This run uses the IHP SG13G2 PDK with a modified .lib file. The gates' delay, capacitance and power values were changed, so the results differ from those of the original IHP SG13G2. The other PDK files (.lef, .gds, wire RC) are unchanged.

## src/rtl/ww_pkg.sv

```systemverilog
// rtl/ww_pkg.sv - shared types and sizing for the ww test-storage block
package ww_pkg;

  localparam int DEF_WIDTH  = 16;
  localparam int DEF_ADDR_W = 5;
  localparam int DEF_N_FF   = 5;
  localparam int DEPTH      = 2 ** DEF_ADDR_W;
  localparam int IDX_W      = (DEF_N_FF > 1) ? $clog2(DEF_N_FF) : 1;

  typedef enum logic [1:0] {
    IDLE   = 2'd0,
    RELOAD = 2'd1,
    ACCESS = 2'd2,
    ACK    = 2'd3
  } ts_state_t;

  // Index width that stays at least one bit for a single flip-flop register.
  function automatic int idx_width(input int n);
    return (n > 1) ? $clog2(n) : 1;
  endfunction

endpackage

```

## src/rtl/ww_ts_decode.sv

```systemverilog
// rtl/ww_ts_decode.sv - maps an address onto the flip-flop registers placed there
module ww_ts_decode
  import ww_pkg::*;
#(
  parameter int ADDR_W = DEF_ADDR_W,
  parameter int N_FF   = DEF_N_FF,
  parameter int IW     = idx_width(DEF_N_FF)
) (
  input  logic [ADDR_W-1:0]      addr,
  input  logic [N_FF*ADDR_W-1:0] sw_ff_addr,
  output logic [N_FF-1:0]        hit,
  output logic [IW-1:0]          first_idx
);

  // Scan downwards so the lowest-index match is the one that sticks.
  always_comb begin
    hit       = '0;
    first_idx = '0;
    for (int k = N_FF - 1; k >= 0; k--) begin
      if (sw_ff_addr[k*ADDR_W +: ADDR_W] == addr) begin
        hit[k]    = 1'b1;
        first_idx = IW'(k);
      end
    end
  end

endmodule

```

## src/rtl/ww_test_storage.sv

```systemverilog
// rtl/ww_test_storage.sv - toggle-switch test storage with mappable flip-flop registers
module ww_test_storage
  import ww_pkg::*;
#(
  parameter int WIDTH  = DEF_WIDTH,
  parameter int ADDR_W = DEF_ADDR_W,
  parameter int N_FF   = DEF_N_FF
) (
  input  logic                            clk,
  input  logic                            reset,
  input  logic [(2**ADDR_W)*WIDTH-1:0]    sw_ts,
  input  logic [N_FF*WIDTH-1:0]           sw_ff_preset,
  input  logic [N_FF*ADDR_W-1:0]          sw_ff_addr,
  input  logic                            storage_reset,
  input  logic                            req,
  input  logic                            we,
  input  logic [ADDR_W-1:0]               addr,
  input  logic [WIDTH-1:0]                wdata,
  output logic                            ack,
  output logic [WIDTH-1:0]                rdata,
  output logic                            wr_ignored,
  output logic                            busy,
  output logic [N_FF*WIDTH-1:0]           ff_q
);

  localparam int IW = idx_width(N_FF);

  ts_state_t          state_q;
  logic [IW-1:0]      idx_q;
  logic [WIDTH-1:0]   ffs_q [N_FF];
  logic               ack_q, wr_ign_q, busy_q, pend_q, sr_prev_q;
  logic [WIDTH-1:0]   rdata_q, wdata_q;
  logic               we_q;
  logic [ADDR_W-1:0]  addr_q;

  logic [N_FF-1:0]    hit;
  logic [IW-1:0]      first_idx;
  logic               sr_edge;
  logic [WIDTH-1:0]   ts_word, preset_word;

  ww_ts_decode #(.ADDR_W(ADDR_W), .N_FF(N_FF), .IW(IW)) u_decode (
    .addr       (addr_q),
    .sw_ff_addr (sw_ff_addr),
    .hit        (hit),
    .first_idx  (first_idx)
  );

  // storage_reset is already synchronous to clk, so a single history bit suffices.
  assign sr_edge     = storage_reset & ~sr_prev_q;
  assign ts_word     = sw_ts[addr_q*WIDTH +: WIDTH];
  assign preset_word = sw_ff_preset[idx_q*WIDTH +: WIDTH];

  always_ff @(posedge clk or negedge reset) begin
    if (!reset) begin
      state_q   <= RELOAD;
      idx_q     <= '0;
      for (int k = 0; k < N_FF; k++) ffs_q[k] <= '0;
      ack_q     <= 1'b0;
      rdata_q   <= '0;
      wr_ign_q  <= 1'b0;
      busy_q    <= 1'b1;
      pend_q    <= 1'b0;
      sr_prev_q <= 1'b0;
      we_q      <= 1'b0;
      addr_q    <= '0;
      wdata_q   <= '0;
    end else begin
      sr_prev_q <= storage_reset;
      case (state_q)
        RELOAD: begin
          if (sr_edge) begin
            idx_q <= '0;
          end else begin
            ffs_q[idx_q] <= preset_word;
            if (idx_q == IW'(N_FF - 1)) begin
              state_q <= IDLE;
              busy_q  <= 1'b0;
              pend_q  <= 1'b0;
            end else begin
              idx_q <= idx_q + 1'b1;
            end
          end
        end
        IDLE: begin
          if (sr_edge || pend_q) begin
            state_q <= RELOAD;
            idx_q   <= '0;
            busy_q  <= 1'b1;
            pend_q  <= 1'b0;
          end else if (req) begin
            we_q    <= we;
            addr_q  <= addr;
            wdata_q <= wdata;
            state_q <= ACCESS;
            busy_q  <= 1'b1;
          end
        end
        ACCESS: begin
          if (sr_edge) pend_q <= 1'b1;
          if (we_q) begin
            for (int k = 0; k < N_FF; k++) begin
              if (hit[k]) ffs_q[k] <= wdata_q;
            end
            wr_ign_q <= ~|hit;
          end else begin
            rdata_q  <= (|hit) ? ffs_q[first_idx] : ts_word;
            wr_ign_q <= 1'b0;
          end
          ack_q   <= 1'b1;
          state_q <= ACK;
        end
        ACK: begin
          ack_q    <= 1'b0;
          wr_ign_q <= 1'b0;
          if (pend_q || sr_edge) begin
            state_q <= RELOAD;
            idx_q   <= '0;
            pend_q  <= 1'b0;
            busy_q  <= 1'b1;
          end else begin
            state_q <= IDLE;
            busy_q  <= 1'b0;
          end
        end
        default: state_q <= IDLE;
      endcase
    end
  end

  for (genvar g = 0; g < N_FF; g++) begin : g_pack
    assign ff_q[g*WIDTH +: WIDTH] = ffs_q[g];
  end

  assign ack        = ack_q;
  assign rdata      = rdata_q;
  assign wr_ignored = wr_ign_q;
  assign busy       = busy_q;

endmodule

```

## config.mk

```make
export PLATFORM = ihp-sg13g2
export DESIGN_NAME = ww_test_storage
export DESIGN_NICKNAME = d
export VERILOG_FILES = /design/src/rtl/ww_pkg.sv /design/src/rtl/ww_ts_decode.sv /design/src/rtl/ww_test_storage.sv
export SDC_FILE = /design/constraint.sdc
export NUM_CORES = 1
export LEC_CHECK = 0
export BUFFER_PORTS_ARGS = -buffer_cell sg13g2_buf_2
export CORE_MARGIN = 20
export CORE_UTILIZATION = 35
export DETAILED_ROUTE_END_ITERATION = 8
export GPL_TIMING_DRIVEN = 0
export LIB_FILES = /design/modified/sg13g2_stdcell_typ_1p20V_25C.lib
export PLACE_DENSITY_LB_ADDON = 0.08
export SLEW_MARGIN = 25
export SYNTH_ARGS = -nofsm -noshare
export SYNTH_HDL_FRONTEND = slang
export SYNTH_SLANG_ARGS = --single-unit
```

## constraint.sdc

```tcl
create_clock -name clk -period 2.8 [get_ports clk]
set_input_delay 0.7 -clock clk [delete_from_list [all_inputs] [get_ports clk]]
set_output_delay 0.7 -clock clk [all_outputs]
set_load 0.05 [all_outputs]
```

## ihp-sg13g2_excerpts/config.mk

```make
# Excerpt of ihp-sg13g2/config.mk
# A value set with ?= is a default, which the design's own settings replace.
export DONT_USE_CELLS += \
sg13g2_lgcp_1 \
sg13g2_sighold \
sg13g2_slgcp_1 \
sg13g2_dfrbp_2
export IO_PLACER_V ?= Metal2
export IO_PLACER_H ?= Metal3
export CORE_MARGIN ?= 17.5
export PLACE_DENSITY ?= 0.65
export MIN_ROUTING_LAYER    ?= Metal2
export MAX_ROUTING_LAYER    ?= Metal5
```

## ihp-sg13g2_excerpts/tech.lef

```lef
# Excerpt of ihp-sg13g2/lef/sg13g2_tech.lef
LAYER Metal2
  TYPE ROUTING ;
  DIRECTION VERTICAL ;
  PITCH 0.48 ;
  WIDTH 0.20 ;
END Metal2
LAYER Metal3
  TYPE ROUTING ;
  DIRECTION HORIZONTAL ;
  PITCH 0.42 ;
  WIDTH 0.20 ;
END Metal3
LAYER Metal4
  TYPE ROUTING ;
  DIRECTION VERTICAL ;
  PITCH 0.48 ;
  WIDTH 0.20 ;
END Metal4
LAYER Metal5
  TYPE ROUTING ;
  DIRECTION HORIZONTAL ;
  PITCH 0.42 ;
  WIDTH 0.20 ;
END Metal5
# Excerpt of ihp-sg13g2/lef/sg13g2_stdcell.lef
SITE CoreSite
  CLASS CORE ;
  SIZE 0.48 BY 3.78 ;
END CoreSite
```

## ihp-sg13g2_excerpts/setRC.tcl

```tcl
# Excerpt of ihp-sg13g2/setRC.tcl
# kohm/um and pF/um, for estimates until the routed wires are extracted.
set_layer_rc -layer Metal2 -resistance 2.53519E-03 -capacitance 1.69121E-04
set_layer_rc -layer Metal3 -resistance 1.54329E-03 -capacitance 1.82832E-04
set_layer_rc -layer Metal4 -resistance 6.31424E-04 -capacitance 1.66454E-04
set_layer_rc -layer Metal5 -resistance 6.84051E-04 -capacitance 8.57431E-05
set_wire_rc -signal -resistance 2.07259E-03 -capacitance 1.73072E-04
set_wire_rc -clock -resistance 2.48603E-03 -capacitance 1.44812E-04
```

## ihp-sg13g2_excerpts/modified/cells.lib

```liberty
/* Modified .lib (not the original IHP SG13G2 values) */
/* An excerpt, not the whole library; the values are the modified ones that the flow read. It holds,
   for a selection of cell families, the type with the most instances after synthesis of the first
   run. It also covers part of the worst setup path after layout of the first run. Some of that
   path's arcs have their delay table, with only the index points near the path's slews and loads.
   Of an arc's conditions, only those that set its delay on the path are kept. Further tables are
   examples, with their first few index points only. Everything else is left out. */
/* /design/modified/sg13g2_stdcell_typ_1p20V_25C.lib (modified) */
library (sg13g2_stdcell_typ_1p20V_25C) {
  delay_model : table_lookup;
  capacitive_load_unit (1,pf);
  leakage_power_unit : "1pW";
  time_unit : "1ns";
  voltage_unit : "1V";
  nom_voltage : 1.2;
  power_lut_template (POWER_7x7ds1) {
    variable_1 : input_transition_time;
    variable_2 : total_output_net_capacitance;
  }
  lu_table_template (TIMING_DELAY_7x7ds1) {
    variable_1 : input_net_transition;
    variable_2 : total_output_net_capacitance;
  }
  power_lut_template (passive_POWER_7x1ds1) {
    variable_1 : input_transition_time;
  }
  cell (sg13g2_a21oi_1) {
    area : 9.072;
    cell_leakage_power : 208.348;
    pin (Y) {
      direction : "output";
      function : "!((A1*A2)+B1)";
      max_capacitance : 0.3;
    }
    pin (A1) {
      direction : "input";
      capacitance : 0.00268239;
    }
    pin (A2) {
      direction : "input";
      capacitance : 0.00271405;
    }
    pin (B1) {
      direction : "input";
      capacitance : 0.00256168;
    }
  }
  cell (sg13g2_a221oi_1) {
    area : 14.5152;
    pin (Y) {
      direction : "output";
      function : "!((A1*A2)+(B1*B2)+C1)";
      max_capacitance : 0.3;
      timing () {
        related_pin : "C1";
        timing_sense : negative_unate;
        timing_type : combinational;
        when : "(!A1 * !A2 * B1 * !B2)";
        cell_fall (TIMING_DELAY_7x7ds1) {
          index_1 ("0.174, 0.3294");
          index_2 ("0.001, 0.0234");
          values ( \
            "0.118655, 0.294525", \
            "0.151656, 0.392839" \
          );
        }
      }
    }
    pin (A1) {
      direction : "input";
      capacitance : 0.00264023;
    }
    pin (A2) {
      direction : "input";
      capacitance : 0.0026722;
    }
    pin (B1) {
      direction : "input";
      capacitance : 0.00260283;
    }
    pin (B2) {
      direction : "input";
      capacitance : 0.00268833;
    }
    pin (C1) {
      direction : "input";
      capacitance : 0.00254175;
    }
  }
  cell (sg13g2_and2_1) {
    area : 9.072;
    cell_leakage_power : 229.809;
    pin (X) {
      direction : "output";
      function : "(A*B)";
      max_capacitance : 0.3;
      timing () {
        related_pin : "A";
        timing_sense : positive_unate;
        timing_type : combinational;
        cell_rise (TIMING_DELAY_7x7ds1) {
          index_1 ("0.0186, 0.0966");
          index_2 ("0.001, 0.0234");
          values ( \
            "0.0709383, 0.144538", \
            "0.105381, 0.180022" \
          );
        }
      }
    }
    pin (A) {
      direction : "input";
      capacitance : 0.0020849;
    }
    pin (B) {
      direction : "input";
      capacitance : 0.00207962;
    }
  }
  cell (sg13g2_buf_1) {
    area : 7.2576;
    cell_leakage_power : 206.293;
    pin (X) {
      direction : "output";
      function : "A";
      max_capacitance : 0.3;
    }
    pin (A) {
      direction : "input";
      capacitance : 0.00205968;
    }
  }
  cell (sg13g2_buf_8) {
    area : 23.5872;
    pin (X) {
      direction : "output";
      function : "A";
      max_capacitance : 2.4;
      timing () {
        related_pin : "A";
        timing_sense : positive_unate;
        timing_type : combinational;
        cell_rise (TIMING_DELAY_7x7ds1) {
          index_1 ("0.0186, 0.0966");
          index_2 ("0.001, 0.1872");
          values ( \
            "0.0832469, 0.191779", \
            "0.139581, 0.249866" \
          );
        }
      }
    }
    pin (A) {
      direction : "input";
      capacitance : 0.00779486;
    }
  }
  cell (sg13g2_dfrbpq_1) {
    area : 48.9888;
    cell_leakage_power : 648.355;
    pin (Q) {
      direction : "output";
      function : "IQ";
      max_capacitance : 0.3;
      timing () {
        related_pin : "CLK";
        timing_sense : non_unate;
        timing_type : rising_edge;
        cell_rise (TIMING_DELAY_7x7ds1) {
          index_1 ("0.0186, 0.0966");
          index_2 ("0.001, 0.0234");
          values ( \
            "0.273546, 0.387723", \
            "0.339295, 0.454479" \
          );
        }
      }
    }
    pin (CLK) {
      direction : "input";
      capacitance : 0.00321283;
      internal_power () {
        rise_power (passive_POWER_7x1ds1) {
          index_1 ("0.0186, 0.0966");
          values ( \
            "0.0173435, 0.016737" \
          );
        }
      }
    }
    pin (D) {
      direction : "input";
      capacitance : 0.00164676;
    }
    pin (RESET_B) {
      direction : "input";
      capacitance : 0.00590053;
    }
    ff (IQ,IQN) {
      clear : "RESET_B'";
      clocked_on : "CLK";
      next_state : "D";
    }
  }
  cell (sg13g2_inv_1) {
    area : 5.4432;
    cell_leakage_power : 134.197;
    pin (Y) {
      direction : "output";
      function : "!(A)";
      max_capacitance : 0.3;
      timing () {
        related_pin : "A";
        timing_sense : negative_unate;
        timing_type : combinational;
        cell_rise (TIMING_DELAY_7x7ds1) {
          index_1 ("0.0186, 0.0966");
          index_2 ("0.001, 0.0234");
          values ( \
            "0.0246776, 0.101876", \
            "0.0478001, 0.152855" \
          );
        }
      }
    }
    pin (A) {
      direction : "input";
      capacitance : 0.00312552;
    }
  }
  cell (sg13g2_mux2_2) {
    area : 19.9584;
    pin (X) {
      direction : "output";
      function : "(!S*A0)+(S*A1)";
      max_capacitance : 0.6;
      timing () {
        related_pin : "A1";
        timing_sense : positive_unate;
        timing_type : combinational;
        cell_fall (TIMING_DELAY_7x7ds1) {
          index_1 ("0.0186, 0.0966, 0.174");
          index_2 ("0.001, 0.0468, 0.078");
          values ( \
            "0.209604, 0.368042, 0.438054", \
            "0.269037, 0.4281, 0.498957", \
            "0.31865, 0.481344, 0.552122" \
          );
        }
      }
    }
    pin (A0) {
      direction : "input";
      capacitance : 0.00307701;
    }
    pin (A1) {
      direction : "input";
      capacitance : 0.00319155;
    }
    pin (S) {
      direction : "input";
      capacitance : 0.00559682;
    }
  }
  cell (sg13g2_mux4_1) {
    area : 38.1024;
    cell_leakage_power : 683.513;
    pin (X) {
      direction : "output";
      function : "(A0*(!S0*!S1))+(A1*(S0*!S1))+(A2*(!S0*S1))+(A3*(S0*S1))";
      max_capacitance : 0.3;
      timing () {
        related_pin : "S1";
        timing_sense : negative_unate;
        timing_type : combinational;
        when : "(A0 * !A2 * !S0)";
        cell_fall (TIMING_DELAY_7x7ds1) {
          index_1 ("0.0186, 0.0966");
          index_2 ("0.001, 0.0234");
          values ( \
            "0.19255, 0.336028", \
            "0.25375, 0.394978" \
          );
        }
      }
      internal_power () {
        related_pin : "S1";
        rise_power (POWER_7x7ds1) {
          index_1 ("0.0186, 0.0966, 0.174");
          index_2 ("0.001, 0.0234");
          values ( \
            "0.00721338, 0.0075036", \
            "0.00749797, 0.0078495", \
            "0.00776177, 0.00802764" \
          );
        }
      }
    }
    pin (A0) {
      direction : "input";
      capacitance : 0.00308846;
    }
    pin (A1) {
      direction : "input";
      capacitance : 0.00306331;
    }
    pin (A2) {
      direction : "input";
      capacitance : 0.00308697;
    }
    pin (A3) {
      direction : "input";
      capacitance : 0.00315552;
    }
    pin (S0) {
      direction : "input";
      capacitance : 0.00915615;
    }
    pin (S1) {
      direction : "input";
      capacitance : 0.00557004;
    }
  }
  cell (sg13g2_nand2_1) {
    area : 7.2576;
    cell_leakage_power : 99.1196;
    pin (Y) {
      direction : "output";
      function : "!(A*B)";
      max_capacitance : 0.3;
      timing () {
        related_pin : "A";
        timing_sense : negative_unate;
        timing_type : combinational;
        cell_rise (TIMING_DELAY_7x7ds1) {
          index_1 ("0.0186, 0.0966, 0.174");
          index_2 ("0.001, 0.0234, 0.039");
          values ( \
            "0.0245354, 0.0938091, 0.140504", \
            "0.047202, 0.139874, 0.188234", \
            "0.0585136, 0.176373, 0.230509" \
          );
        }
      }
    }
    pin (A) {
      direction : "input";
      capacitance : 0.00288593;
    }
    pin (B) {
      direction : "input";
      capacitance : 0.00297812;
    }
  }
  cell (sg13g2_nor2_1) {
    area : 7.2576;
    cell_leakage_power : 93.7036;
    pin (Y) {
      direction : "output";
      function : "!(A+B)";
      max_capacitance : 0.3;
      timing () {
        related_pin : "A";
        timing_sense : negative_unate;
        timing_type : combinational;
        cell_rise (TIMING_DELAY_7x7ds1) {
          index_1 ("0.0186, 0.0966, 0.174");
          index_2 ("0.001, 0.0234, 0.039");
          values ( \
            "0.0469816, 0.193667, 0.29422", \
            "0.0734839, 0.228525, 0.329416", \
            "0.0878842, 0.25894, 0.361117" \
          );
        }
      }
    }
    pin (A) {
      direction : "input";
      capacitance : 0.00328393;
    }
    pin (B) {
      direction : "input";
      capacitance : 0.00315258;
    }
  }
  cell (sg13g2_o21ai_1) {
    area : 9.072;
    cell_leakage_power : 201.358;
    pin (Y) {
      direction : "output";
      function : "!((A1+A2)*B1)";
      max_capacitance : 0.3;
      timing () {
        related_pin : "B1";
        timing_sense : negative_unate;
        timing_type : combinational;
        when : "(!A1 * A2)";
        cell_fall (TIMING_DELAY_7x7ds1) {
          index_1 ("0.174, 0.3294, 0.6408");
          index_2 ("0.001, 0.0234, 0.039");
          values ( \
            "0.0866755, 0.276135, 0.372956", \
            "0.106305, 0.348481, 0.461862", \
            "0.131623, 0.452829, 0.596983" \
          );
        }
      }
      internal_power () {
        related_pin : "B1";
        rise_power (POWER_7x7ds1) {
          index_1 ("0.0186, 0.0966, 0.174");
          index_2 ("0.001, 0.0234");
          values ( \
            "0.00248564, 0.00323941", \
            "0.00226054, 0.00289299", \
            "0.00247817, 0.00268068" \
          );
        }
      }
    }
    pin (A1) {
      direction : "input";
      capacitance : 0.00360756;
    }
    pin (A2) {
      direction : "input";
      capacitance : 0.00357444;
    }
    pin (B1) {
      direction : "input";
      capacitance : 0.0034343;
    }
  }
  cell (sg13g2_or4_1) {
    area : 14.5152;
    cell_leakage_power : 225.878;
    pin (X) {
      direction : "output";
      function : "(A+B+C+D)";
      max_capacitance : 0.3;
      timing () {
        related_pin : "A";
        timing_sense : positive_unate;
        timing_type : combinational;
        cell_rise (TIMING_DELAY_7x7ds1) {
          index_1 ("0.0186, 0.0966, 0.174");
          index_2 ("0.001, 0.0234, 0.039");
          values ( \
            "0.110106, 0.223621, 0.295643", \
            "0.180327, 0.293592, 0.365638", \
            "0.22885, 0.344129, 0.415912" \
          );
        }
      }
    }
    pin (A) {
      direction : "input";
      capacitance : 0.002769;
    }
    pin (B) {
      direction : "input";
      capacitance : 0.00267195;
    }
    pin (C) {
      direction : "input";
      capacitance : 0.0026369;
    }
    pin (D) {
      direction : "input";
      capacitance : 0.00254905;
    }
  }
  cell (sg13g2_xor2_1) {
    area : 14.5152;
    cell_leakage_power : 332.671;
    pin (X) {
      direction : "output";
      function : "(A^B)";
      max_capacitance : 0.3;
      timing () {
        related_pin : "A";
        timing_sense : non_unate;
        timing_type : combinational;
        cell_rise (TIMING_DELAY_7x7ds1) {
          index_1 ("0.0186, 0.0966, 0.174");
          index_2 ("0.001, 0.0234");
          values ( \
            "0.0992473, 0.322227", \
            "0.147604, 0.378166", \
            "0.177196, 0.425255" \
          );
        }
      }
    }
    pin (A) {
      direction : "input";
      capacitance : 0.00488348;
    }
    pin (B) {
      direction : "input";
      capacitance : 0.00436527;
    }
  }
}
```

The following results are with the modified .lib, not the original.
## Cells and area after synthesis of the first run, for the excerpt's cell types

Cells by type:

| cell type | count | area (um^2) |
|---|---|---|
| mux4_1 | 166 | 6325.0 |
| dfrbpq_1 | 128 | 6270.6 |
| o21ai_1 | 104 | 943.5 |
| buf_1 | 57 | 413.7 |
| a21oi_1 | 52 | 471.7 |
| nor2_1 | 45 | 326.6 |
| nand2_1 | 43 | 312.1 |
| a221oi_1 | 29 | 420.9 |
| xor2_1 | 25 | 362.9 |
| inv_1 | 18 | 98.0 |
| buf_8 | 14 | 330.2 |
| and2_1 | 13 | 117.9 |
| or4_1 | 7 | 101.6 |
| other types (20) | 299 | 4144.1 |
| total | 1000 | 20638.8 |

## Slew, load and delay along the final worst setup path of the first run

Extracted parasitics: loads include the wires, and delays are computed at the effective capacitance, not at the whole load.

| launch | value |
|---|---|
| path type | flip-flop to flip-flop |
| clock arrival at the launching flip-flop | 0.5587 ns |

Arc by arc:

| cell type | timing arc | edges | input wire delay (ns) | slew at the input (ns) | load (pF) | arc delay (ns) |
|---|---|---|---|---|---|---|
| dfrbpq_1 | CLK to Q | rise to rise | 0.0000 | 0.0362 | 0.0094 | 0.3314 |
| buf_8 | A to X | rise to rise | 0.0001 | 0.0838 | 0.0658 | 0.1678 |
| buf_16 | A to X | rise to rise | 0.0006 | 0.0692 | 0.0221 | 0.1260 |
| buf_16 | A to X | rise to rise | 0.0004 | 0.0325 | 0.0729 | 0.1143 |
| buf_16 | A to X | rise to rise | 0.0008 | 0.0468 | 0.0260 | 0.1110 |
| buf_16 | A to X | rise to rise | 0.0005 | 0.0322 | 0.0376 | 0.1038 |
| buf_16 | A to X | rise to rise | 0.0010 | 0.0351 | 0.0199 | 0.1008 |
| buf_16 | A to X | rise to rise | 0.0001 | 0.0293 | 0.0433 | 0.1034 |
| mux4_1 | S1 to X | rise to fall | 0.0009 | 0.0368 | 0.0124 | 0.2793 |
| mux2_2 | A1 to X | fall to fall | 0.0002 | 0.1187 | 0.0194 | 0.3474 |
| o21ai_1 | A2 to Y | fall to rise | 0.0005 | 0.1092 | 0.0090 | 0.2095 |
| a221oi_1 | C1 to Y | rise to fall | 0.0001 | 0.1794 | 0.0156 | 0.2355 |
| a221oi_1 | B2 to Y | fall to rise | 0.0004 | 0.2688 | 0.0073 | 0.4450 |
| o21ai_1 | B1 to Y | rise to fall | 0.0001 | 0.3288 | 0.0057 | 0.1574 |

| end of the path | value |
|---|---|
| arrival time | 3.3972 ns |
| required time | 3.1067 ns |
| slack | -0.2905 ns |

The following results are with the modified .lib, not the original.
==> results of run 1 <==
## cells in the mapped netlist, types with 2 or more instances
| library cell | instances | area (sq um) |
|---|---|---|
| and3_1 | 3 | 38.10 |
| a22oi_1 | 48 | 520.7 |
| or2_1 | 4 | 36.29 |
| nor3_2 | 4 | 65.32 |
| or3_1 | 2 | 25.40 |
| nor2_1 | 45 | 326.6 |
| nand3b_1 | 6 | 76.20 |
| a21oi_1 | 52 | 471.7 |
| buf_4 | 21 | 304.8 |
| nor3_1 | 7 | 63.50 |
| nor2b_1 | 10 | 90.72 |
| nand3_1 | 3 | 27.22 |
| nand2b_1 | 13 | 117.9 |
| buf_2 | 43 | 390.1 |
| dfrbpq_1 | 128 | 6271 |
| mux4_1 | 166 | 6325 |
| inv_1 | 18 | 97.98 |
| mux2_1 | 114 | 2068 |
| o21ai_1 | 104 | 943.5 |
| buf_8 | 14 | 330.2 |
| or4_1 | 7 | 101.6 |
| buf_1 | 57 | 413.7 |
| xor2_1 | 25 | 362.9 |
| nand2_1 | 43 | 312.1 |
| a21o_1 | 12 | 152.4 |
| a221oi_1 | 29 | 420.9 |
| and2_1 | 13 | 117.9 |
| nor4_1 | 3 | 32.66 |
| buf_16 | 2 | 90.72 |
## sequential cells by signal, indices dropped and copies added (netlist names)
| name | cells |
|---|---|
| pend_q | 1 |
| busy | 1 |
| sr_prev_q | 1 |
| ff_q | 80 |
| idx_q | 3 |
| addr_q | 5 |
| state_q | 2 |
| ack | 1 |
| we_q | 1 |
| rdata | 16 |
| wr_ignored | 1 |
| wdata_q | 16 |
## routing by layer
layer / part of all wire (%) / GRT usage, %
Metal2: 45 / 38.63
Metal3: 47 / 29.89
Metal4: 7.2 / 2.229
Metal5: 0.99 / 0.6067
## kinds of logic after synthesis
group / Yosys count
xor gates and xnor gates: 25
AOI/OAI and AO/OA: 245
and+or+nand+nor: 167
buffers and inverters: 155
muxes: 280
DFF: 128
## worst paths after layout
path	endpoint	slack, ns	depth (start not counted)	from
hold / removal	sr_prev_q$_DFF_PN0_	0.29	1	storage_reset
hold reg to reg	wr_ignored$_DFFE_PN0P_	0.54	2	wr_ignored$_DFFE_PN0P_
setup / recovery	rdata[8]$_DFFE_PN0P_	-0.29	13	addr_q[0]$_DFFE_PN0P_
max in group asynchronous	we_q$_DFFE_PN0P_	0.56	5	reset
setup reg to reg	rdata[8]$_DFFE_PN0P_	-0.29	13	addr_q[0]$_DFFE_PN0P_
min in group asynchronous	rdata[9]$_DFFE_PN0P_	1.06	3	reset
## layout by cell type (no fill, tap or decap), drive strengths merged, types with 7 or more instances in the layout
cell / netlist / final
or4: 7 / 7
nor2: 46 / 46
dfrbpq: 128 / 128
nand2: 44 / 44
nor3: 11 / 11
a21o: 12 / 12
nor2b: 10 / 10
and2: 14 / 14
mux4: 166 / 166
a21oi: 52 / 52
o21ai: 104 / 104
nand2b: 13 / 13
buf: 137 / 1097
inv: 18 / 18
mux2: 114 / 114
a22oi: 48 / 48
a221oi: 29 / 29
xor2: 25 / 25
## power by group through the flow
stage               Sequential (mW)  Combinational [mW]  Clock [mW]
finish                         6.05                11.2        2.51
global route                   6.12                11.6        2.62
CTS                            6.05                10.8        2.51
detailed placement             6.09                9.64           0
global placement               6.12                9.17           0
floorplan                      6.90                5.76           0
## worst register-to-register path, stage by stage, from the launching register on
cell	delay [ns]
dfrbpq_1	0.33
buf_8	0.17
buf_16	0.13
buf_16	0.11
buf_16	0.11
buf_16	0.10
buf_16	0.10
buf_16	0.10
mux4_1	0.28
mux2_2	0.35
o21ai_1	0.21
a221oi_1	0.24
a221oi_1	0.45
o21ai_1	0.16
## cell type report
cell class              count  share of cell area, %
plain buffers             131                  5.905
multi-input cells         717                  39.80
flip-flops and latches    128                  19.45
repair buffers            917                  29.88
clock buffers              49                  4.662
inverters                  18                 0.3037
## stage by stage
| step | instance area [sq um] | power (mW) | utilization, % | setup slack, ns |
|---|---|---|---|---|
| global placement | 27360 | 15.30 | 47.40 | -1.356 |
| finish | 32260 | 19.73 | 55.89 | -0.2905 |
| CTS | 31640 | 19.36 | 54.82 | -0.3470 |
| floorplan | 20640 | 12.67 | - | 0.09850 |
| global route | 32260 | 20.38 | 55.89 | -0.5171 |
| detailed placement | 28140 | 15.73 | 48.75 | -2.067 |
## repair_timing
action,in CTS,in global routing
pin swaps,33,31
hold endpoints to repair,0,0
gates cloned,0,0
resized for setup,234,67
setup endpoints to repair,104,84
setup buffers,40,31
==> run summary, run 1 <==
status - finished with violations
failing checks - max-fanout violations, negative setup slack
share of cells above drive strength 1 - 51.07%
antenna-violating nets left - 0
most used cell, CP - buf_16
CTS tree - built
XOR/XNOR share of the synthesized area - 1.758%
worst-path maximum fanout - 8
final setup violation count - 14
RSZ-0062 raised after global routing - yes
largest family of logic cells by synthesized area - multiplexers
wire length on Metal4 - 8032 um
Post-Syn Area - 0.02064 sq mm
# IOs - 742
Logic pwr share - 56.6%
htree depth - 5
Seq/Total Area, Yosys - 30.38%
input/output buffers - 741
sequential share of power - 30.7%
num rows - 63
Placed Cells incl. Taps - 1848
setup ws final - -0.2905 ns
Arr. time, crit path - 3.40 ns
Post-synth top flop - dfrbpq_1
post-DP HPWL - 98480 um
Max VDD drop - 0.01148 V
Syn. warnings - 1
total grt overflow - 0
mux cell area share after synthesis - 40.67%
routed wl Metal3 - 52390 um
Die Width - 282.8 um
Syn Nets - 1643
Die Area - 0.08000 sq mm
storage element area - 0.006274 sq mm
detail-routed via count per cell - 6.952
Power Dens Cells - 611.6 mW/mm^2
vias in the first global route - 14240
initial antenna violation count - 0
Worst Hold Class - input port to flip-flop
Clock Tree Buf Depth - 3
period utilization - 110.4%
die height - 282.8 um
FMAX - 0.3236 GHz
synthesized instance count - 1000
Multi-input gate area - 0.01284 sq mm
Hold Violations, Final - 0
Psw - 6.234 mW
CP Buf/Inv Count - 7
Avg Cell Area, Syn - 20.64 sq um
final antenna diode count - 0
Sink Count - 128
worst-skew pair later-pin latency - 0.58 ns
max-cap violations - 0
Fin Setup TNS - -3.248 ns
gr usage total - 17.59%
Pleak - 2566 nW
root buf cell - buf_8
Worst path slowest cell - a221oi_1
max-fanout violation count - 1
DRT Pass-1 Iters - 5
internal power - 13.50 mW
first-pass GRT wire length - 145100 um
switching share of power - 31.59%
CP endpoint kind - flip-flop
GP Congestion - 0.7644
number of fill cells - 3176
CTS buffer count - 49
initial core utilization - 35.76%
total wire length - 111600 um
relative slew slack - 77.38%
simple-gate area share of the yosys netlist - 7.147%
Via Count - 13630
Worst-Margin Slew - 0.5673 ns
Final Critical Period - 3.091 ns
hold buffers post-CTS - 0
post-synth cell types - 33
CP Cell Sequence - buf_8 -> buf_16 -> buf_16 -> buf_16 -> buf_16 -> buf_16 -> buf_16 -> mux4_1 -> mux2_2 -> o21ai_1 -> a221oi_1 -> a221oi_1 -> o21ai_1
crit-path max cell delay - 0.44 ns
WHS - 0.2919 ns
fin nets - 2605
Clk pwr share - 12.7%
delay-heaviest family, CP - compound AO/OA/AOI/OAI gates
Routed WL per cell - 56.93 um
clock slew at reported path FFs - 0.04 ns
FF+latch count, synth - 128
Tapcell Cnt - 0
CP Data Required Time - 3.11 ns
Metal2 WL - 50070 um
initial drt markers - 1076
largest net degree at the start of global routing - 17
crit start category - flip-flop
Final Slew Violations - 0
core area - 0.05773 sq mm
synthesis-to-finish area growth - 56.31%
Clock Skew - 0.02125 ns
complex-gate fraction of the synthesized area - 12.16%
drt drc - 0
Setup Crit Path Kind - flip-flop to flip-flop
Finished Layout Cells - 1960
Power figures use the tool's default switching activity.
==> run 2: changes to the inputs <==
--- a/config.mk
+++ b/config.mk
@@ -5,10 +5,10 @@
 export SDC_FILE = /design/constraint.sdc
 export NUM_CORES = 1
 export LEC_CHECK = 0
-export BUFFER_PORTS_ARGS = -buffer_cell sg13g2_buf_2
 export CORE_MARGIN = 20
 export CORE_UTILIZATION = 35
 export DETAILED_ROUTE_END_ITERATION = 8
+export DONT_BUFFER_PORTS = 1
 export GPL_TIMING_DRIVEN = 0
 export LIB_FILES = /design/modified/sg13g2_stdcell_typ_1p20V_25C.lib
 export PLACE_DENSITY_LB_ADDON = 0.08
==> constraint.sdc (replaced) <==
create_clock -name clk -period 3.75 [get_ports clk]
set_input_delay 0.9375 -clock clk [delete_from_list [all_inputs] [get_ports clk]]
set_output_delay 0.9375 -clock clk [all_outputs]
set_load 0.05 [all_outputs]
The following results are with the modified .lib, not the original.
==> run summary, run 2 (synthesis gave the netlist of run 1 again) <==
Worst-Margin Slew - 0.7572 ns (+0.1900 ns)
clock slew at reported path FFs - 0.04 ns (about the same)
post-DP HPWL - 89170 um (-9.5%)
RSZ-0062 raised after global routing - no
die height - 282.8 um (unchanged)
Final Critical Period - 3.662 ns (+0.5720 ns)
worst-path maximum fanout - 8 (unchanged)
period utilization - 97.67% (-13 points)
total wire length - 99770 um (-11%)
Pleak - 2977 nW (+16%)
root buf cell - buf_8
Tapcell Cnt - 0 (unchanged)
CTS tree - built
Power Dens Cells - 568.2 mW/mm^2 (-7.1%)
crit start category - flip-flop
CP endpoint kind - flip-flop
vias in the first global route - 10830 (-24%)
CTS buffer count - 49 (unchanged)
largest net degree at the start of global routing - 129 (+112)
GP Congestion - 0.8863 (+16%)
RR Endpoint - rdata[8]$_DFFE_PN0P_
detail-routed via count per cell - 8.962 (+29%)
commonest non-fill, non-tap cell in the layout - mux4_1
Via Count - 10270 (-25%)
Sink Count - 128 (unchanged)
worst-skew pair later-pin latency - 0.57 ns (about the same)
FF-to-FF path depth - 10 (-3)
Largest register FFs - 80 (unchanged)
Max VDD drop - 0.006830 V (-41%)
Clock Tree Buf Depth - 3 (unchanged)
critical path startpoint - addr_q[1]$_DFFE_PN0P_
setup ws final - 0.08753 ns (+0.3780 ns)
Hold Violations, Final - 0 (unchanged)
Final Slew Violations - 0 (unchanged)
Finished Layout Cells - 1146 (-42%)
synthesis-to-finish area growth - 11.84%
failing checks - max-fanout violations
Placed Cells incl. Taps - 1085 (-41%)
share of cells above drive strength 1 - 15.42% (-36 points)
Setup Crit Path Kind - flip-flop to flip-flop
Die Width - 282.8 um (unchanged)
relative slew slack - 69.80% (-7.6 points)
Worst Hold Class - input port to flip-flop
htree depth - 5 (unchanged)
gr usage total - 15.74% (-1.9 points)
hold buffers post-CTS - 0 (unchanged)
initial antenna violation count - 12 (+12)
antenna-violating nets left - 0 (unchanged)
status - finished with violations
final setup violation count - 0 (-14)
total grt overflow - 0 (unchanged)
fin nets - 1780 (-32%)
Routed WL per cell - 87.06 um (+53%)
FMAX - 0.2730 GHz (-16%)
max-fanout violation count - 1 (unchanged)
initial core utilization - 35.76% (unchanged)
num rows - 63 (unchanged)
input/output buffers - 0 (-100%)
# IOs - 742 (unchanged)
R2R Setup Slk - 0.09 ns (+0.38 ns)
max-cap violations - 0 (unchanged)
Die Area - 0.08000 sq mm (unchanged)
CP Capture Point - rdata[8]$_DFFE_PN0P_
Arr. time, crit path - 3.98 ns (+0.58 ns)
CP Data Required Time - 4.07 ns (+0.96 ns)
commonest cells after routing, fill and taps aside - 166 x mux4_1, 128 x dfrbpq_1, 112 x mux2_1, 107 x buf_1, 104 x o21ai_1
first-pass GRT wire length - 126900 um (-13%)
DRT Pass-1 Iters - 5 (unchanged)
initial drt markers - 844 (-22%)
FF-to-FF Start - addr_q[1]$_DFFE_PN0P_
Clock Skew - 0.01050 ns (-0.01075 ns)
worst slack, placed - -1.138 ns (+0.9292 ns)
core area - 0.05773 sq mm (unchanged)
drt drc - 0 (unchanged)
number of fill cells - 3488 (+9.8%)
==> run 2: changes by cell type in the layout (fill, tap and decap cells not counted), sizes merged <==
cell | previous run | this run
antennanp | 0 | 11
buf | 1097 | 272
==> run 2: how the worst min path moves through the flow <==
stage,from,endpoint,slack [ns],cells after the start
after floorplan,pend_q$_DFFE_PN0P_,pend_q$_DFFE_PN0P_,0.57,3
after global placement,wdata_q[10]$_DFFE_PN0P_,wdata_q[10]$_DFFE_PN0P_,0.61,1
after detailed placement,wdata_q[11]$_DFFE_PN0P_,wdata_q[11]$_DFFE_PN0P_,0.61,1
after CTS,storage_reset,sr_prev_q$_DFF_PN0_,0.39,0
after global routing,storage_reset,sr_prev_q$_DFF_PN0_,0.37,0
final,storage_reset,sr_prev_q$_DFF_PN0_,0.42,0
==> run 2: area by class of cell <==
class | instances | area [sq um] | area share [%]
Buffer | 137 | 1544 | 6.689
Multi-Input combinational cell | 717 | 12750 | 55.24
Clock buffer | 49 | 1504 | 6.516
Antenna cell | 11 | 59.88 | 0.2594
Inverter | 18 | 97.98 | 0.4244
Timing Repair Buffer | 86 | 856.4 | 3.710
Sequential cell | 128 | 6271 | 27.16
==> run 2: worst max-delay path, stage by stage (launching register included) <==
cell and delay [ns]:
dfrbpq_1 0.37, buf_16 0.16, buf_8 0.14, buf_2 0.22
buf_2 0.35, mux4_1 0.55, mux2_1 0.26, o21ai_1 0.31
a221oi_1 0.48, a221oi_1 0.44, o21ai_1 0.13
==> run 2: what timing repair did <==
action,in CTS,in global routing
endpoints found under the setup margin,32,35
resized for setup,43,24
gates cloned,0,0
hold endpoints to repair,0,0
pin swaps,5,12
setup buffers,0,1
==> run 2: where the power goes <==
part	switching (mW)	internal, mW	total, mW
Combinational	2.58	3.28	5.87
Clock	0.546	1.33	1.88
Sequential	1.16	4.20	5.37
Total	4.29	8.82	13.1
==> run 2: metal layers <==
metal | GRT usage (%) | routed length, um | vias up
Metal5 | 1.359 | 2417 | -
Metal1 | - | - | 4482
Metal3 | 25.91 | 45840 | 494
Metal2 | 33.27 | 44140 | 5235
Metal4 | 3.312 | 7374 | 60
==> run 2: through the flow <==
step / utilization [%] / hold WS, ns / setup TNS (ns) / area, sq um / total power, mW
global route: 39.99 / 0.3726 / 0 / 23080 / 13.58
detailed placement: 36.83 / 0.6138 / -13.97 / 21260 / 11.21
floorplan: - / 0.5744 / 0 / 20640 / 9.457
finish: 39.99 / 0.4150 / 0 / 23080 / 13.12
CTS: 39.65 / 0.3930 / 0 / 22890 / 13.09
global placement: 35.76 / 0.6143 / 0 / 20640 / 10.88
==> run 3: changes to the inputs <==
--- a/config.mk
+++ b/config.mk
@@ -12,6 +12,7 @@
 export GPL_TIMING_DRIVEN = 0
 export LIB_FILES = /design/modified/sg13g2_stdcell_typ_1p20V_25C.lib
 export PLACE_DENSITY_LB_ADDON = 0.08
+export REMOVE_ABC_BUFFERS = 1
 export SLEW_MARGIN = 25
 export SYNTH_ARGS = -nofsm -noshare
 export SYNTH_HDL_FRONTEND = slang
==> constraint.sdc (replaced) <==
create_clock -name clk -period 3.94 [get_ports clk]
set_input_delay 0.985 -clock clk [delete_from_list [all_inputs] [get_ports clk]]
set_output_delay 0.985 -clock clk [all_outputs]
set_load 0.05 [all_outputs]
The following results are with the modified .lib, not the original.
==> run summary, run 3 (synthesis gave the netlist of run 1 again) <==
relative slew slack - 74.06% (+4.3 points)
internal power - 8.115 mW (-8.0%)
# IOs - 742 (unchanged)
num rows - 63 (unchanged)
status - finished with violations
DRT Pass-1 Iters - 4 (-1)
Max VDD drop - 0.01032 V (+51%)
WHS - 0.4555 ns (+0.04053 ns)
CP endpoint kind - flip-flop
period utilization - 98.12% (+0.45 points)
Final Slew Violations - 0 (unchanged)
CP Data Required Time - 4.29 ns (+0.22 ns)
commonest non-fill, non-tap cell in the layout - mux4_1
Setup Crit Path Kind - flip-flop to flip-flop
Power Dens Cells - 541.7 mW/mm^2 (-4.7%)
worst-path maximum fanout - 8 (unchanged)
Clock Skew - 0.006507 ns (-0.003991 ns)
vias in the first global route - 10350 (-4.4%)
max-cap violations - 0 (unchanged)
CTS buffer count - 49 (unchanged)
root buf cell - buf_8
routed wl Metal3 - 41330 um (-9.9%)
Final Critical Period - 3.866 ns (+0.2034 ns)
setup ws final - 0.07414 ns (-0.01339 ns)
Pleak - 3023 nW (+1.6%)
Arr. time, crit path - 4.22 ns (+0.24 ns)
detail-routed via count per cell - 9.194 (+2.6%)
FF-to-FF path depth - 11 (+1)
first-pass GRT wire length - 113400 um (-11%)
Hold Crit Depth - 0 (unchanged)
synthesis-to-finish area growth - 6.698%
Clk pwr share - 14.9% (+0.5 points)
share of cells above drive strength 1 - 11.48% (-3.9 points)
clock slew at reported path FFs - 0.04 ns (about the same)
fin nets - 1699 (-4.6%)
switching share of power - 31.95% (-0.77 points)
GP Congestion - 0.8234 (-7.1%)
gr usage total - 13.78% (-2.0 points)
Largest register FFs - 80 (unchanged)
Metal2 WL - 42150 um (-4.5%)
initial drt markers - 728 (-14%)
Sink Count - 128 (unchanged)
Via Count - 9691 (-5.6%)
final setup violation count - 0 (unchanged)
Worst-Margin Slew - 0.6503 ns (-0.1069 ns)
FMAX - 0.2587 GHz (-5.3%)
sequential share of power - 43.1% (+2.2 points)
Die Width - 282.8 um (unchanged)
Clock Tree Buf Depth - 3 (unchanged)
post-DP HPWL - 74370 um (-17%)
DP Area - 0.02018 sq mm (-5.1%)
design area - 0.02202 sq mm (-4.6%)
failing checks - max-fanout violations
max-fanout violation count - 1 (unchanged)
Worst Hold Class - input port to flip-flop
Logic pwr share - 42.0% (-2.7 points)
largest net degree at the start of global routing - 129 (unchanged)
total wire length - 87280 um (-13%)
drt drc - 0 (unchanged)
final antenna diode count - 0 (-11)
Psw - 3.812 mW (-11%)
Routed WL per cell - 82.81 um (-4.9%)
htree depth - 5 (unchanged)
Hold Violations, Final - 0 (unchanged)
RSZ-0062 raised after global routing - no
initial antenna violation count - 0 (-12)
CTS tree - built
die height - 282.8 um (unchanged)
commonest cells after routing, fill and taps aside - 166 x mux4_1, 125 x dfrbpq_1, 113 x mux2_1, 104 x o21ai_1, 83 x buf_1
Die Area - 0.08000 sq mm (unchanged)
initial core utilization - 35.76% (unchanged)
Power Total - 11.93 mW (-9.1%)
wire length on Metal4 - 3669 um (-50%)
worst slack, placed - -2.423 ns (-1.285 ns)
input/output buffers - 0 (unchanged)
antenna-violating nets left - 0 (unchanged)
crit start category - flip-flop
worst-skew pair later-pin latency - 0.58 ns (about the same)
total grt overflow - 0 (unchanged)
Tapcell Cnt - 0 (unchanged)
core area - 0.05773 sq mm (unchanged)
==> run 3: power by group through the flow <==
stage,Sequential (mW),Combinational [mW],Clock [mW]
finish,5.14,5.01,1.78
global route,5.21,5.33,1.85
floorplan,5.37,4.70,0
global placement,5.70,5.38,0
CTS,5.17,4.98,1.78
detailed placement,5.18,4.94,0
==> run 3: critical path, stage by stage, from the launching register on <==
cell and delay, ns:
dfrbpq_2 0.44, buf_1 0.24, buf_4 0.28, xor2_1 0.26
nor3_2 0.11, and2_1 0.25, o21ai_1 0.31, buf_8 0.25
buf_4 0.24, a22oi_1 0.25, a221oi_1 0.60, a21o_1 0.40
==> run 3: final timing paths <==
check	from	to	slack [ns]
max	addr_q[1]$_DFFE_PN0P_	rdata[4]$_DFFE_PN0P_	0.07
min	storage_reset	sr_prev_q$_DFF_PN0_	0.46
max reg2reg	addr_q[1]$_DFFE_PN0P_	rdata[4]$_DFFE_PN0P_	0.07
min reg2reg	pend_q$_DFFE_PN0P_	pend_q$_DFFE_PN0P_	0.58
max in group asynchronous	reset	ack$_DFFE_PN0P_	3.18
min in group asynchronous	reset	ff_q[47]$_DFFE_PN0P_	0.60
==> run 3: final cells by class <==
class	instances	area [sq um]
clock buffers	49	1504
repair buffers	142	1395
fillers	3526	35700
inverters	18	97.98
multi-input cells	717	12750
flip-flops and latches	128	6276
==> run 3: repair_timing <==
item                       4_1_cts  5_1_grt
pin swaps                        3        3
hold buffers                     0        0
setup buffers                    1        0
gates resized for setup         80       27
setup endpoints to repair      102       72
==> run 3: metal layers <==
layer / vias up / share of wire (%) / GRT usage (%)
Metal2: 5045 / 48 / 31.43
Metal3: 333 / 47 / 23.31
Metal4: 10 / 4.2 / 1.292
Metal5: - / 0.15 / 0.01709
Metal1: 4303 / - / -
==> run 3: metrics by stage <==
| stage | cells | setup TNS, ns | utilization [%] |
|---|---|---|---|
| 2_1_floorplan | 863 | -557.36 | - |
| 3_3_place_gp | 863 | -822.61 | 33.11 |
| 3_5_place_dp | 1010 | -147.68 | 34.96 |
| 4_1_cts | 1056 | -0.2073 | 37.97 |
| 5_1_grt | 1054 | 0 | 38.15 |
| 6_report | 1054 | 0 | 38.15 |
